--- src/rtl/noc_inport_handshake_adapter_pkg.sv ---
// Shared NoC definitions for the injection-side handshake adapter:
// occupancy encodings, the FIFO read latency, and the read-issue rule.
package noc_inport_handshake_adapter_pkg;

  typedef enum logic [1:0] {
    OCC_EMPTY = 2'd0,
    OCC_ONE   = 2'd1,
    OCC_TWO   = 2'd2
  } occ_state_e;

  // Standard-mode native FIFO: dout is valid one cycle after rd_en.
  localparam int unsigned FIFO_RD_LAT = 1;

  // A new read may be issued only if, after this cycle's accept, the stored
  // flits plus the one already in flight leave room for one more arrival.
  function automatic logic rd_permitted(occ_state_e occ, logic inflight, logic accept);
    logic [2:0] load;
    load = {1'b0, occ} + {2'b00, inflight} - {2'b00, accept};
    return (load <= 3'd1);
  endfunction

endpackage

--- src/rtl/noc_inport_handshake_adapter_if.sv ---
// FIFO-read / NoC-local-input signal bundle. The slave view is the adapter.
interface noc_inport_handshake_adapter_if #(
  parameter int DataWidth = 64
);

  logic [DataWidth-1:0] fifo_data_i;
  logic                 fifo_empty_i;
  logic                 fifo_rd_en_o;
  logic [DataWidth-1:0] data_o;
  logic                 data_valid_o;
  logic                 avail_i;
  logic                 idle_o;

  modport slave (
    input  fifo_data_i, fifo_empty_i, avail_i,
    output fifo_rd_en_o, data_o, data_valid_o, idle_o
  );

  modport master (
    output fifo_data_i, fifo_empty_i, avail_i,
    input  fifo_rd_en_o, data_o, data_valid_o, idle_o
  );

endinterface

--- src/rtl/noc_inport_handshake_adapter.sv ---
// Drains a latency-1 native FIFO into a NoC local input port. A head/skid
// pair absorbs the word already in flight when avail drops, so flits are
// never lost or duplicated and full rate is kept while avail stays high.
module noc_inport_handshake_adapter
  import noc_inport_handshake_adapter_pkg::*;
#(
  parameter int DataWidth = 64
) (
  input logic clk,
  input logic rst,
  noc_inport_handshake_adapter_if.slave bus
);

  occ_state_e           occ_q;
  logic                 inflight_p0;
  logic [DataWidth-1:0] head_p1;
  logic [DataWidth-1:0] skid_p1;
  logic                 vld_p1;
  logic                 accept;
  logic                 arrival;
  logic                 rd_en;

  assign vld_p1  = (occ_q != OCC_EMPTY);
  assign accept  = vld_p1 & bus.avail_i;
  assign arrival = inflight_p0;
  assign rd_en   = ~rst & ~bus.fifo_empty_i & rd_permitted(occ_q, inflight_p0, accept);

  assign bus.fifo_rd_en_o = rd_en;
  assign bus.data_o       = head_p1;
  assign bus.data_valid_o = vld_p1;
  assign bus.idle_o       = (occ_q == OCC_EMPTY) & ~inflight_p0;

  // Occupancy FSM and in-flight tracking (stage p0: read issued, data at FIFO dout)
  always_ff @(posedge clk or posedge rst) begin
    if (rst) begin
      occ_q       <= OCC_EMPTY;
      inflight_p0 <= 1'b0;
    end else begin
      inflight_p0 <= rd_en;
      case (occ_q)
        OCC_EMPTY: if (arrival) occ_q <= OCC_ONE;
        OCC_ONE: begin
          if (accept && !arrival)      occ_q <= OCC_EMPTY;
          else if (!accept && arrival) occ_q <= OCC_TWO;
        end
        OCC_TWO:   if (accept) occ_q <= OCC_ONE;
        default:   occ_q <= OCC_EMPTY;
      endcase
    end
  end

  // Head/skid data routing (stage p1: stored flits); data is not reset
  always_ff @(posedge clk) begin
    case (occ_q)
      OCC_EMPTY: if (arrival) head_p1 <= bus.fifo_data_i;
      OCC_ONE: begin
        if (arrival) begin
          if (accept) head_p1 <= bus.fifo_data_i;
          else        skid_p1 <= bus.fifo_data_i;
        end
      end
      OCC_TWO:   if (accept) head_p1 <= skid_p1;
      default: ;
    endcase
  end

  // The read rule must keep arrivals out of the full state.
  a_no_arrival_in_two: assert property (@(posedge clk) disable iff (rst)
    !((occ_q == OCC_TWO) && inflight_p0));

endmodule

--- src/flat_wrapper.sv ---
// flat-port wrapper written by rule: the top's interface ports become plain ports
module noc_inport_handshake_adapter_flat import noc_inport_handshake_adapter_pkg::*;
#(
  parameter int DataWidth = 64
)
  (clk, rst, bus_fifo_data_i, bus_fifo_empty_i, bus_avail_i, bus_fifo_rd_en_o, bus_data_o, bus_data_valid_o, bus_idle_o);
  noc_inport_handshake_adapter_if #(.DataWidth(DataWidth)) bus_i ();
  input logic clk;
  input logic rst;
  input wire logic [$bits(bus_i.fifo_data_i)-1:0] bus_fifo_data_i;
  input wire logic [$bits(bus_i.fifo_empty_i)-1:0] bus_fifo_empty_i;
  input wire logic [$bits(bus_i.avail_i)-1:0] bus_avail_i;
  output wire logic [$bits(bus_i.fifo_rd_en_o)-1:0] bus_fifo_rd_en_o;
  output wire logic [$bits(bus_i.data_o)-1:0] bus_data_o;
  output wire logic [$bits(bus_i.data_valid_o)-1:0] bus_data_valid_o;
  output wire logic [$bits(bus_i.idle_o)-1:0] bus_idle_o;
  assign bus_i.fifo_data_i = bus_fifo_data_i;
  assign bus_i.fifo_empty_i = bus_fifo_empty_i;
  assign bus_i.avail_i = bus_avail_i;
  assign bus_fifo_rd_en_o = bus_i.fifo_rd_en_o;
  assign bus_data_o = bus_i.data_o;
  assign bus_data_valid_o = bus_i.data_valid_o;
  assign bus_idle_o = bus_i.idle_o;
  noc_inport_handshake_adapter #(.DataWidth(DataWidth)) u_core (.clk(clk), .rst(rst), .bus(bus_i));
endmodule
--- config.mk ---
export PLATFORM = asap7
export DESIGN_NAME = noc_inport_handshake_adapter_flat
export DESIGN_NICKNAME = d
export VERILOG_FILES = /design/src/rtl/noc_inport_handshake_adapter_pkg.sv /design/src/rtl/noc_inport_handshake_adapter_if.sv /design/src/rtl/noc_inport_handshake_adapter.sv /design/src/flat_wrapper.sv
export SDC_FILE = /design/constraint.sdc
export NUM_CORES = 1
export LEC_CHECK = 0
export BUFFER_PORTS_ARGS = -buffer_cell BUFx2_ASAP7_75t_R
export CORE_ASPECT_RATIO = 1.25
export CORE_MARGIN = 1
export CORE_UTILIZATION = 60
export CORNER = BC
export CTS_CLUSTER_DIAMETER = 50
export DETAILED_ROUTE_END_ITERATION = 6
export GPL_ROUTABILITY_DRIVEN = 0
export MAX_ROUTING_LAYER = M5
export PLACE_DENSITY = 0.86
export SLEW_MARGIN = 20
export SYNTH_ARGS = -nofsm -noshare
export SYNTH_HDL_FRONTEND = slang
export SYNTH_SLANG_ARGS = --single-unit
--- constraint.sdc ---
# times in ps, capacitances in fF
create_clock -name clk -period 240 [get_ports clk]
set_input_delay 24 -clock clk [delete_from_list [all_inputs] [get_ports clk]]
set_output_delay 24 -clock clk [all_outputs]
set_load 1 [all_outputs]
==> results.cfg, run 1 <==
[floorplanning]
std_cell_rows = 50
fp.dieH_um = 15.6
io_pins = 135
die_area_um2 = 202
core_area_um2 = 147
die_w_um = 12.9
start_util_pct = 60.8

[clock_network]
clk_pin_slew_ps = 11
cts_root_buf = BUFx4
htree_levels = 4
cts_buffers = 17
clock_path_buffers = 2
clock_sinks = 131
clk_latency_ps = 60
cts_tree = built

[yosys]
synth_seq_cells = 131
syn_area_um2 = 89.1
yosysWarnings = 1
synth_comb_area_leader = compound AO/OA/AOI/OAI gates
synth_seq_area_share_pct = 43.2
synthSimpleGateAreaFrac_pct = 19.9
synth_xor_area_share_pct = 0.180
synth.avg_cell_area_um2 = 0.123
synth-compound-area-share_pct = 22.4
synth_fa_ha_area_share_pct = 0
syn_inst = 722
yosys.cell_types.count = 22

[setup_path]
r2r-end = u_core.bus.data_o[39]$_DFFE_PP_
crit_path_end_kind = primary output
reg2reg_slack_ps = 23
cp_data_required_time_ps = 216
r2r-start = u_core.occ_q[1]$_DFFE_PP0P_
cp-start-kind = flip-flop
critPathArrivalTime_ps = 202
reg2reg_depth = 6
critical_path_class = reg2out
critPathMaxFanout = 24

[layout]
drive_gt1_share_pct = 40.0
layout_commonest_cell = BUFx2
finish.utilization_pct = 77.3
syn_to_final_growth_pct = 27.1
nFillCells = 648
mostFrequentLayoutCells = BUFx2 (279), INVx1 (134), OR3x1 (129), DFFHQNx1 (128), AO21x1 (67)
diodes = 0
layout.nets = 1051

[detailed_routing]
dr_wl_m3_mm = 1.06
m2_length_um = 631
ant_nets = 0
wl_per_cell_um = 1.80
num_vias = 7078
routed_via_density = 6.48
dr.first_iter.drc_count = 159
dr.pass1.iters = 4
wl_m4_um = 189
wirelength_mm = 1.97
drc_errors = 0

[timing]
slew_headroom_pct = 53.7
finalMaxSlewViolations = 0
timing.final.crit_share_pct = 94.2
worst_pin_slew_ps = 148
setup_viol = 0
worst_clock_skew_ps = 3.12
rsz0062_at_grt = false
min_period_ps = 226
finalHoldViolations = 0
max_freq_mhz = 4420
tns_ps = 0

[power]
total_power_mw = 3.71
p_per_area_mw_per_mm2 = 32700
vdd_drop_max_uv = 15300
leakage_nw = 67.2

[global_route]
grt_pass1_wl_mm = 3.25
gr-total-overflow = 0
grt_max_degree = 66
grt_usage_pct = 16.0
grt_pass1_vias = 7160

[min_path]
hp-class = in2reg
whs_endpoint = u_core.skid_p1[22]$_DFFE_PP_
hold_depth = 4
hp-start = bus_fifo_data_i[22]

[job]
cap_violations = 0

[place]
place.port_buffers = 134
hpwlAfterDp_mm = 1.21

[run_status]
status = complete, no violations
==> registers in the layout, summed over array words and instances, names as in the netlist <==
signal and cells:
u_core.bus.data_o 64, u_core.skid_p1 64, u_core.occ_q 2, u_core.arrival 1
==> synthesized netlist by cell type <==
library cell / n / area, um^2
AND2x2: 1 / 0.0875
AND3x1: 2 / 0.175
AND3x2: 2 / 0.204
AO21x1: 67 / 5.86
AOI22x1: 1 / 0.146
BUFx12f: 7 / 1.84
BUFx2: 26 / 1.90
BUFx3: 4 / 0.350
BUFx4f: 6 / 0.700
BUFx6f: 14 / 2.04
DFFASRHQNx1: 3 / 1.14
DFFHQNx1: 128 / 37.3
INVx1: 134 / 5.86
NAND2x1: 1 / 0.0875
NOR2x1: 65 / 5.69
NOR2x2: 1 / 0.146
OA21x2: 64 / 6.53
OAI21x1: 64 / 7.46
OR2x2: 1 / 0.0875
OR3x1: 129 / 11.3
TIEHIx1: 1 / 0.0437
XNOR2x2: 1 / 0.160
==> power breakdown <==
group	switching, mW	total (mW)	internal, mW	leakage, nW
Combinational	0.493	1.11	0.620	42.2
Clock	0.319	0.908	0.589	4.88
Sequential	0.241	1.69	1.44	20.1
==> area by class of cell <==
cell class	instances	area, um^2	share of cell area (%)
sequential	131	38.5	34.0
inverter	134	5.86	5.17
tie	3	0.131	0.116
tap	100	2.92	2.57
clock inverter	1	0.0729	0.0643
multi-input combinational	399	38.0	33.6
timing repair buffer	297	22.6	20.0
clock buffer	28	5.19	4.58
==> worst max-delay path by stage <==
stage                                startpoint                               to  slack (ps)  cells after the start
floorplan           u_core.occ_q[0]$_DFFE_PP0P_   u_core.bus.data_o[0]$_DFFE_PP_          70                      7
global placement       u_core.arrival$_DFF_PP0_  u_core.bus.data_o[17]$_DFFE_PP_          40                      5
detailed placement     u_core.arrival$_DFF_PP0_  u_core.bus.data_o[29]$_DFFE_PP_          36                      5
CTS                 u_core.occ_q[1]$_DFFE_PP0P_                 bus_fifo_rd_en_o          12                      6
global route        u_core.occ_q[1]$_DFFE_PP0P_                 bus_fifo_rd_en_o           6                      6
finish              u_core.occ_q[1]$_DFFE_PP0P_                 bus_fifo_rd_en_o          14                      6
==> timing repair <==
item                                    in CTS  in global routing
hold buffers                               136                  6
setup buffers                                1                  0
endpoints found under the setup margin       1                  0
endpoints found under the hold margin      133                  6
resized for setup                            2                  0
==> critical path, cell delays in order (launching register included) <==
cell and delay (ps):
DFFASRHQNx1 45, BUFx10 24, AO21x1 16, AOI22x1 9, OR3x1 22, INVx1 9
BUFx2 15
==> routing by layer <==
layer / vias up / global-route usage, % / part of all wire (%)
M1: 2831 / - / -
M2: 3639 / 24.2 / 32
M3: 510 / 27.3 / 54
M4: 98 / 3.16 / 9.6
M5: 0 / 4.60 / 4.7
M6: 0 / - / 0
M7: - / - / 0
==> stage by stage <==
step           instance area [um^2]  hold slack, ps  instances  setup slack [ps]
6_report                        113            1.83       1093              13.8
5_1_grt                         113          0.0335       1093              5.89
4_1_cts                         113          0.0652       1087              11.6
3_5_place_dp                   97.4            33.2        920              36.2
3_3_place_gp                   97.4            32.4        920              39.9
2_1_floorplan                  89.2            14.7        724              70.2
==> logic make-up (layout without fill, tap and decap cells) <==
logic type	after synthesis	after routing
xor gates and xnor gates	1	1
buffers and inverters	191	460
and+or+nand+nor	202	202
DFF	131	131
AOI/OAI and AO/OA	196	196
other	1	3
Power figures use the tool's default switching activity.
==> run 2, diff against run 1 <==
Settings changed: CORE_MARGIN 1 to 2.5, PLACE_DENSITY 0.86 to 0.92.
==> run 2 against run 1 <==
  * Sequential share of layout area fell by 0.89 points
  * Worst hold slack improved by 0.64 ps
  * Critical path type unchanged
  * Final cell count rose by 3.8%
  * Clock skew rose by 2.0 ps
  * Core utilization rose by 3.7 points
  * Register-to-register slack improved by 4 ps
  * Combinational power rose by 9.9%
  * Power rose by 3.1%
  * Largest power group unchanged
==> results.cfg, run 2 (synthesis gave the netlist of run 1 again) <==
[power]
combPwrFrac_pct = 32.0
switching_share_pct = 28.9
vdd_drop_max_uv = 17500
p_seq_share_pct = 44.3
leakage_nw = 69.0
p_switching_mw = 1.11
clkPwrFrac_pct = 23.8
power.internal_mw = 2.72
p_per_area_mw_per_mm2 = 32900

[layout]
layout_commonest_cell = BUFx2
drive_gt1_share_pct = 42.5
mostFrequentLayoutCells = BUFx2 (321), INVx1 (134), OR3x1 (129), DFFHQNx1 (128), AO21x1 (67)
layout.nets = 1093
syn_to_final_growth_pct = 30.5
diodes = 0
finish.utilization_pct = 81.0

[detailed_routing]
drc_errors = 0
dr_wl_m3_mm = 1.24
dr.max_layer_used = M5
dr.pass1.iters = 4
routed_via_density = 6.49
num_vias = 7365
ant_nets = 0
m2_length_um = 692
wirelength_mm = 2.34
wl_per_cell_um = 2.07
dr.first_iter.drc_count = 211
wl_m4_um = 299

[setup_path]
critPathArrivalTime_ps = 205
critical_path_class = reg2out
r2r-end = u_core.bus.data_o[37]$_DFFE_PP_
r2r-start = u_core.occ_q[0]$_DFFE_PP0P_
reg2reg_slack_ps = 27
crit_path_end_kind = primary output
reg2reg_depth = 5
cp-start-kind = flip-flop
critPathMaxFanout = 24
cp_data_required_time_ps = 216

[clock_network]
cts_tree = built
htree_levels = 4
clk_latency_ps = 62
clock_path_buffers = 2
clock_sinks = 131
cts_root_buf = BUFx4
clk_pin_slew_ps = 11
cts_buffers = 17

[timing]
finalMaxSlewViolations = 0
finalHoldViolations = 0
timing.final.crit_share_pct = 95.4
slew_headroom_pct = 64.3
max_freq_mhz = 4370
worst_pin_slew_ps = 114
worst_clock_skew_ps = 5.11
rsz0062_at_grt = false
setup_viol = 0
min_period_ps = 229
tns_ps = 0

[floorplanning]
die_area_um2 = 296
core_area_um2 = 144
std_cell_rows = 49
start_util_pct = 62.1
fp.dieH_um = 18.6
die_w_um = 15.9
io_pins = 135

[global_route]
grt_max_degree = 66
grt_usage_pct = 12.0
grt_pass1_vias = 7069
gr-total-overflow = 0
grt_pass1_wl_mm = 3.51

[min_path]
hold_depth = 5
hp-start = bus_fifo_data_i[19]
hp-class = in2reg
whs_endpoint = u_core.bus.data_o[19]$_DFFE_PP_

[run_status]
status = complete, no violations

[job]
cap_violations = 0

[place]
place.port_buffers = 134
hpwlAfterDp_mm = 1.39
run 2: cell count changes in the layout (fill, tap and decap cells not counted), sizes merged:
cell	before	now
BUF	325	368
run 2: power groups by stage:
stage | clock [mW] | combinational (mW) | sequential [mW]
after floorplan | 0 | 0.851 | 1.67
after global placement | 0 | 1.04 | 1.70
after detailed placement | 0 | 1.06 | 1.70
after CTS | 0.906 | 1.20 | 1.68
after global routing | 0.934 | 1.28 | 1.71
final | 0.908 | 1.22 | 1.69
run 2: final cells by class:
class,count,area (um^2)
clock buffers,29,5.18
clock inverters,1,0.0729
fillers,562,27.3
inverters,134,5.86
multi-input cells,399,38.0
flip-flops and latches,131,38.5
well taps,98,2.86
tie cells,3,0.131
repair buffers,339,25.7
run 2: metrics by stage:
stage	hold WS (ps)	setup slack [ps]	power, mW	area [um^2]	std cells
floorplan	14.7	70.2	2.52	89.2	724
global placement	30.7	36.5	2.74	97.6	920
detailed placement	30.6	33.5	2.76	97.6	920
CTS	0.00382	7.19	3.78	115	1111
global route	0.0880	3.72	3.92	116	1134
finish	2.46	11.1	3.82	116	1134
run 2: worst max-delay path by stage:
stage / startpoint / end / slack [ps] / cells after the start
2_1_floorplan: u_core.occ_q[0]$_DFFE_PP0P_ / u_core.bus.data_o[0]$_DFFE_PP_ / 70 / 7
3_3_place_gp: u_core.occ_q[0]$_DFFE_PP0P_ / u_core.bus.data_o[45]$_DFFE_PP_ / 37 / 5
3_5_place_dp: u_core.occ_q[0]$_DFFE_PP0P_ / u_core.bus.data_o[45]$_DFFE_PP_ / 34 / 5
4_1_cts: u_core.occ_q[1]$_DFFE_PP0P_ / bus_fifo_rd_en_o / 7 / 6
5_1_grt: u_core.occ_q[1]$_DFFE_PP0P_ / bus_fifo_rd_en_o / 4 / 6
6_report: u_core.occ_q[1]$_DFFE_PP0P_ / bus_fifo_rd_en_o / 11 / 6
run 2: layer usage:
metal / vias to the layer above / global-route usage [%]
M2: 3819 / 16.4
M7: - / -
M6: 0 / -
M1: 2916 / -
M5: 0 / 3.84
M4: 108 / 4.48
M3: 522 / 19.9
run 2: critical path, stage by stage (launching register included):
cell         delay [ps]
DFFASRHQNx1          47
BUFx6f               22
AO21x1               17
AOI22x1               9
OR3x1                23
INVx1                 9
BUFx2                15
run 2: what timing repair did:
item | CTS | global route
resized for setup | 1 | 2
setup buffers | 1 | 0
setup endpoints to repair | 1 | 1
hold buffers | 160 | 23
endpoints found under the hold margin | 133 | 34
==> run 3, diff against run 2 <==
Settings changed: ABC_AREA from default to 1.
==> run 3 against run 2 <==
  * Core utilization shrank 2.4 points
  * Highest routed layer unchanged
  * Maximum frequency shrank 0.71%
  * Setup slack lost 1.6 ps
  * Combinational power shrank 19%
  * First-iteration DRC count shrank 28%
  * Via count shrank 11%
  * Routed wire length shrank 13%
  * Largest cell class is now multi-input combinational cells
  * Non-clock buffer count shrank 50
  * Synthesized area grew 2.7%
  * Critical path type unchanged
==> results.cfg, run 3 <==
[clock_network]
clock_path_buffers = 2
clock_sinks = 131
cts_buffers = 17
clk_pin_slew_ps = 12
clk_latency_ps = 63
cts_resized = 0
cts_root_buf = BUFx4
htree_levels = 4
cts_tree = built

[global_route]
grt_pass1_wl_mm = 3.25
grt_util_m2_pct = 15.5
grt_pass1_vias = 6533
top_usage_layer = M3
grt_usage_pct = 10.7
grt.m3_usage_pct = 17.4
grt_util_m4_pct = 3.58
gr-total-overflow = 0
grt_max_degree = 55

[timing]
finalHoldViolations = 0
hold-worst-slack_ps = 1.76
worst_clock_skew_ps = 5.62
slew_headroom_pct = 58.8
rsz0062_at_grt = false
min_period_ps = 231
tns_ps = 0
finalMaxSlewViolations = 0
setup_viol = 0
worst_pin_slew_ps = 132
max_freq_mhz = 4340
timing.final.crit_share_pct = 96.1

[detailed_routing]
num_vias = 6547
m2_length_um = 685
dr_wl_m3_mm = 1.03
wl_per_cell_um = 1.99
ant_nets = 0
dr.first_iter.drc_count = 152
dr.pass1.iters = 4
wirelength_mm = 2.04
drc_errors = 0
routed_via_density = 6.38
wl_m4_um = 192

[floorplanning]
die_w_um = 16.0
io_pins = 135
core_area_um2 = 148
start_util_pct = 61.8
std_cell_rows = 50
fp.dieH_um = 18.8
die_area_um2 = 302

[setup_path]
cp-start-kind = flip-flop
critical_path_class = reg2out
critPathMaxFanout = 6
critPathArrivalTime_ps = 207
critical_path.slowest_cell = DFFASRHQNx1
crit_path_cell_trace = INVx2 > NOR2x2 > AO21x1 > AOI21x1 > BUFx2
cp_data_required_time_ps = 216
slowest_delay_ps = 63
crit_path_end_kind = primary output

[yosys]
synth_most_common_cell = OAI21x1
yosys.cell_types.count = 20
yosysWarnings = 1
synth_area_leader_cell = DFFHQNx1
synth_top_cell_area_share_pct = 40.8
synthTopCellsByCount = OAI21x1 (195), DFFHQNx1 (128), NAND2x1 (116), INVx1 (67), OA21x2 (64)
synth.avg_cell_area_um2 = 0.140
synth_seq_area_share_pct = 42.0
synth_seq_cells = 131
synth_top_flop_cell = DFFHQNx1
ys_top_cells_by_area = DFFHQNx1 (41%), OAI21x1 (25%), NAND2x1 (11%)
syn_inst = 654
syn_area_um2 = 91.5
async_reset_ff_share_pct = 2.29

[power]
leakage_nw = 68.2
p_per_area_mw_per_mm2 = 31200
vdd_drop_max_uv = 15100

[layout]
syn_to_final_growth_pct = 27.2
layout.nets = 981
diodes = 0
finish.utilization_pct = 78.6
layout_commonest_cell = BUFx2
drive_gt1_share_pct = 44.1
mostFrequentLayoutCells = BUFx2 (274), OAI21x1 (195), DFFHQNx1 (128), NAND2x1 (116), INVx1 (67)

[min_path]
hp-class = in2reg

[job]
cap_violations = 0

[place]
hpwlAfterDp_mm = 1.38
place.port_buffers = 134

[run_status]
status = complete, no violations
## run 3: area by class of cell
type | count | area [um^2]
tie cells | 3 | 0.131
multi-input cells | 401 | 43.0
fillers | 568 | 31.6
clock buffers | 28 | 6.59
repair buffers | 289 | 21.8
flip-flops and latches | 131 | 38.5
inverters | 70 | 3.12
clock inverters | 4 | 0.379
well taps | 100 | 2.92
## run 3: cells by family (layout without fill, tap and decap cells)
family	Yosys count	after routing	synth area share, %
AND/OR/NAND/NOR	138	138	14.5
other	1	3	0.0478
AO/OA/AOI/OAI	263	263	32.5
flip-flops	131	131	42.0
buffers and inverters	121	391	10.9
## run 3: final timing paths
check,start,endpoint,slack [ps],cells after the start
min in group asynchronous,rst,u_core.occ_q[0]$_DFFE_PP0P_,12,6
worst min-delay path,bus_fifo_data_i[55],u_core.bus.data_o[55]$_DFFE_PP_,2,5
worst max register to register,u_core.occ_q[0]$_DFFE_PP0P_,u_core.bus.data_o[58]$_DFFE_PP_,22,6
max in group asynchronous,rst,u_core.arrival$_DFF_PP0_,210,6
worst min register to register,u_core.bus.data_o[35]$_DFFE_PP_,u_core.bus.data_o[35]$_DFFE_PP_,42,3
worst max-delay path,u_core.occ_q[0]$_DFFE_PP0P_,bus_fifo_rd_en_o,9,5
## run 3: metal layers
metal | share of wire (%) | vias to the layer above
M7 | 0 | -
M6 | 0 | 0
M5 | 6.3 | 0
M4 | 9.4 | 105
M3 | 51 | 339
M2 | 34 | 3473
M1 | - | 2630
## run 3: critical path: cells and delay by family, from the launching register on
| family | cells | cell delay [ps] |
|---|---|---|
| and+or+nand+nor | 1 | 15 |
| buffers and inverters | 2 | 32 |
| AOI/OAI and AO/OA | 2 | 35 |
| DFF | 1 | 63 |
## run 3: repair_timing
action                                  CTS  global route
setup buffers                             0             2
endpoints found under the hold margin   134             4
endpoints found under the setup margin    0             1
hold buffers                            136             3
## run 3: where the power goes
part	internal (mW)	leakage [nW]	switching, mW	total [mW]
registers	1.30	19.4	0.190	1.49
clock network	0.798	6.74	0.360	1.16
logic	0.498	42.1	0.487	0.984
## run 3: through the flow
step | instances | setup WS (ps) | instance area, um^2 | power [mW]
after global placement | 853 | 41.3 | 99.1 | 2.41
after global routing | 1026 | 1.00 | 116 | 3.73
after CTS | 1021 | 5.70 | 116 | 3.63
final | 1026 | 9.47 | 116 | 3.63
after floorplan | 656 | 62.6 | 91.6 | 2.23
after detailed placement | 853 | 34.3 | 99.1 | 2.44
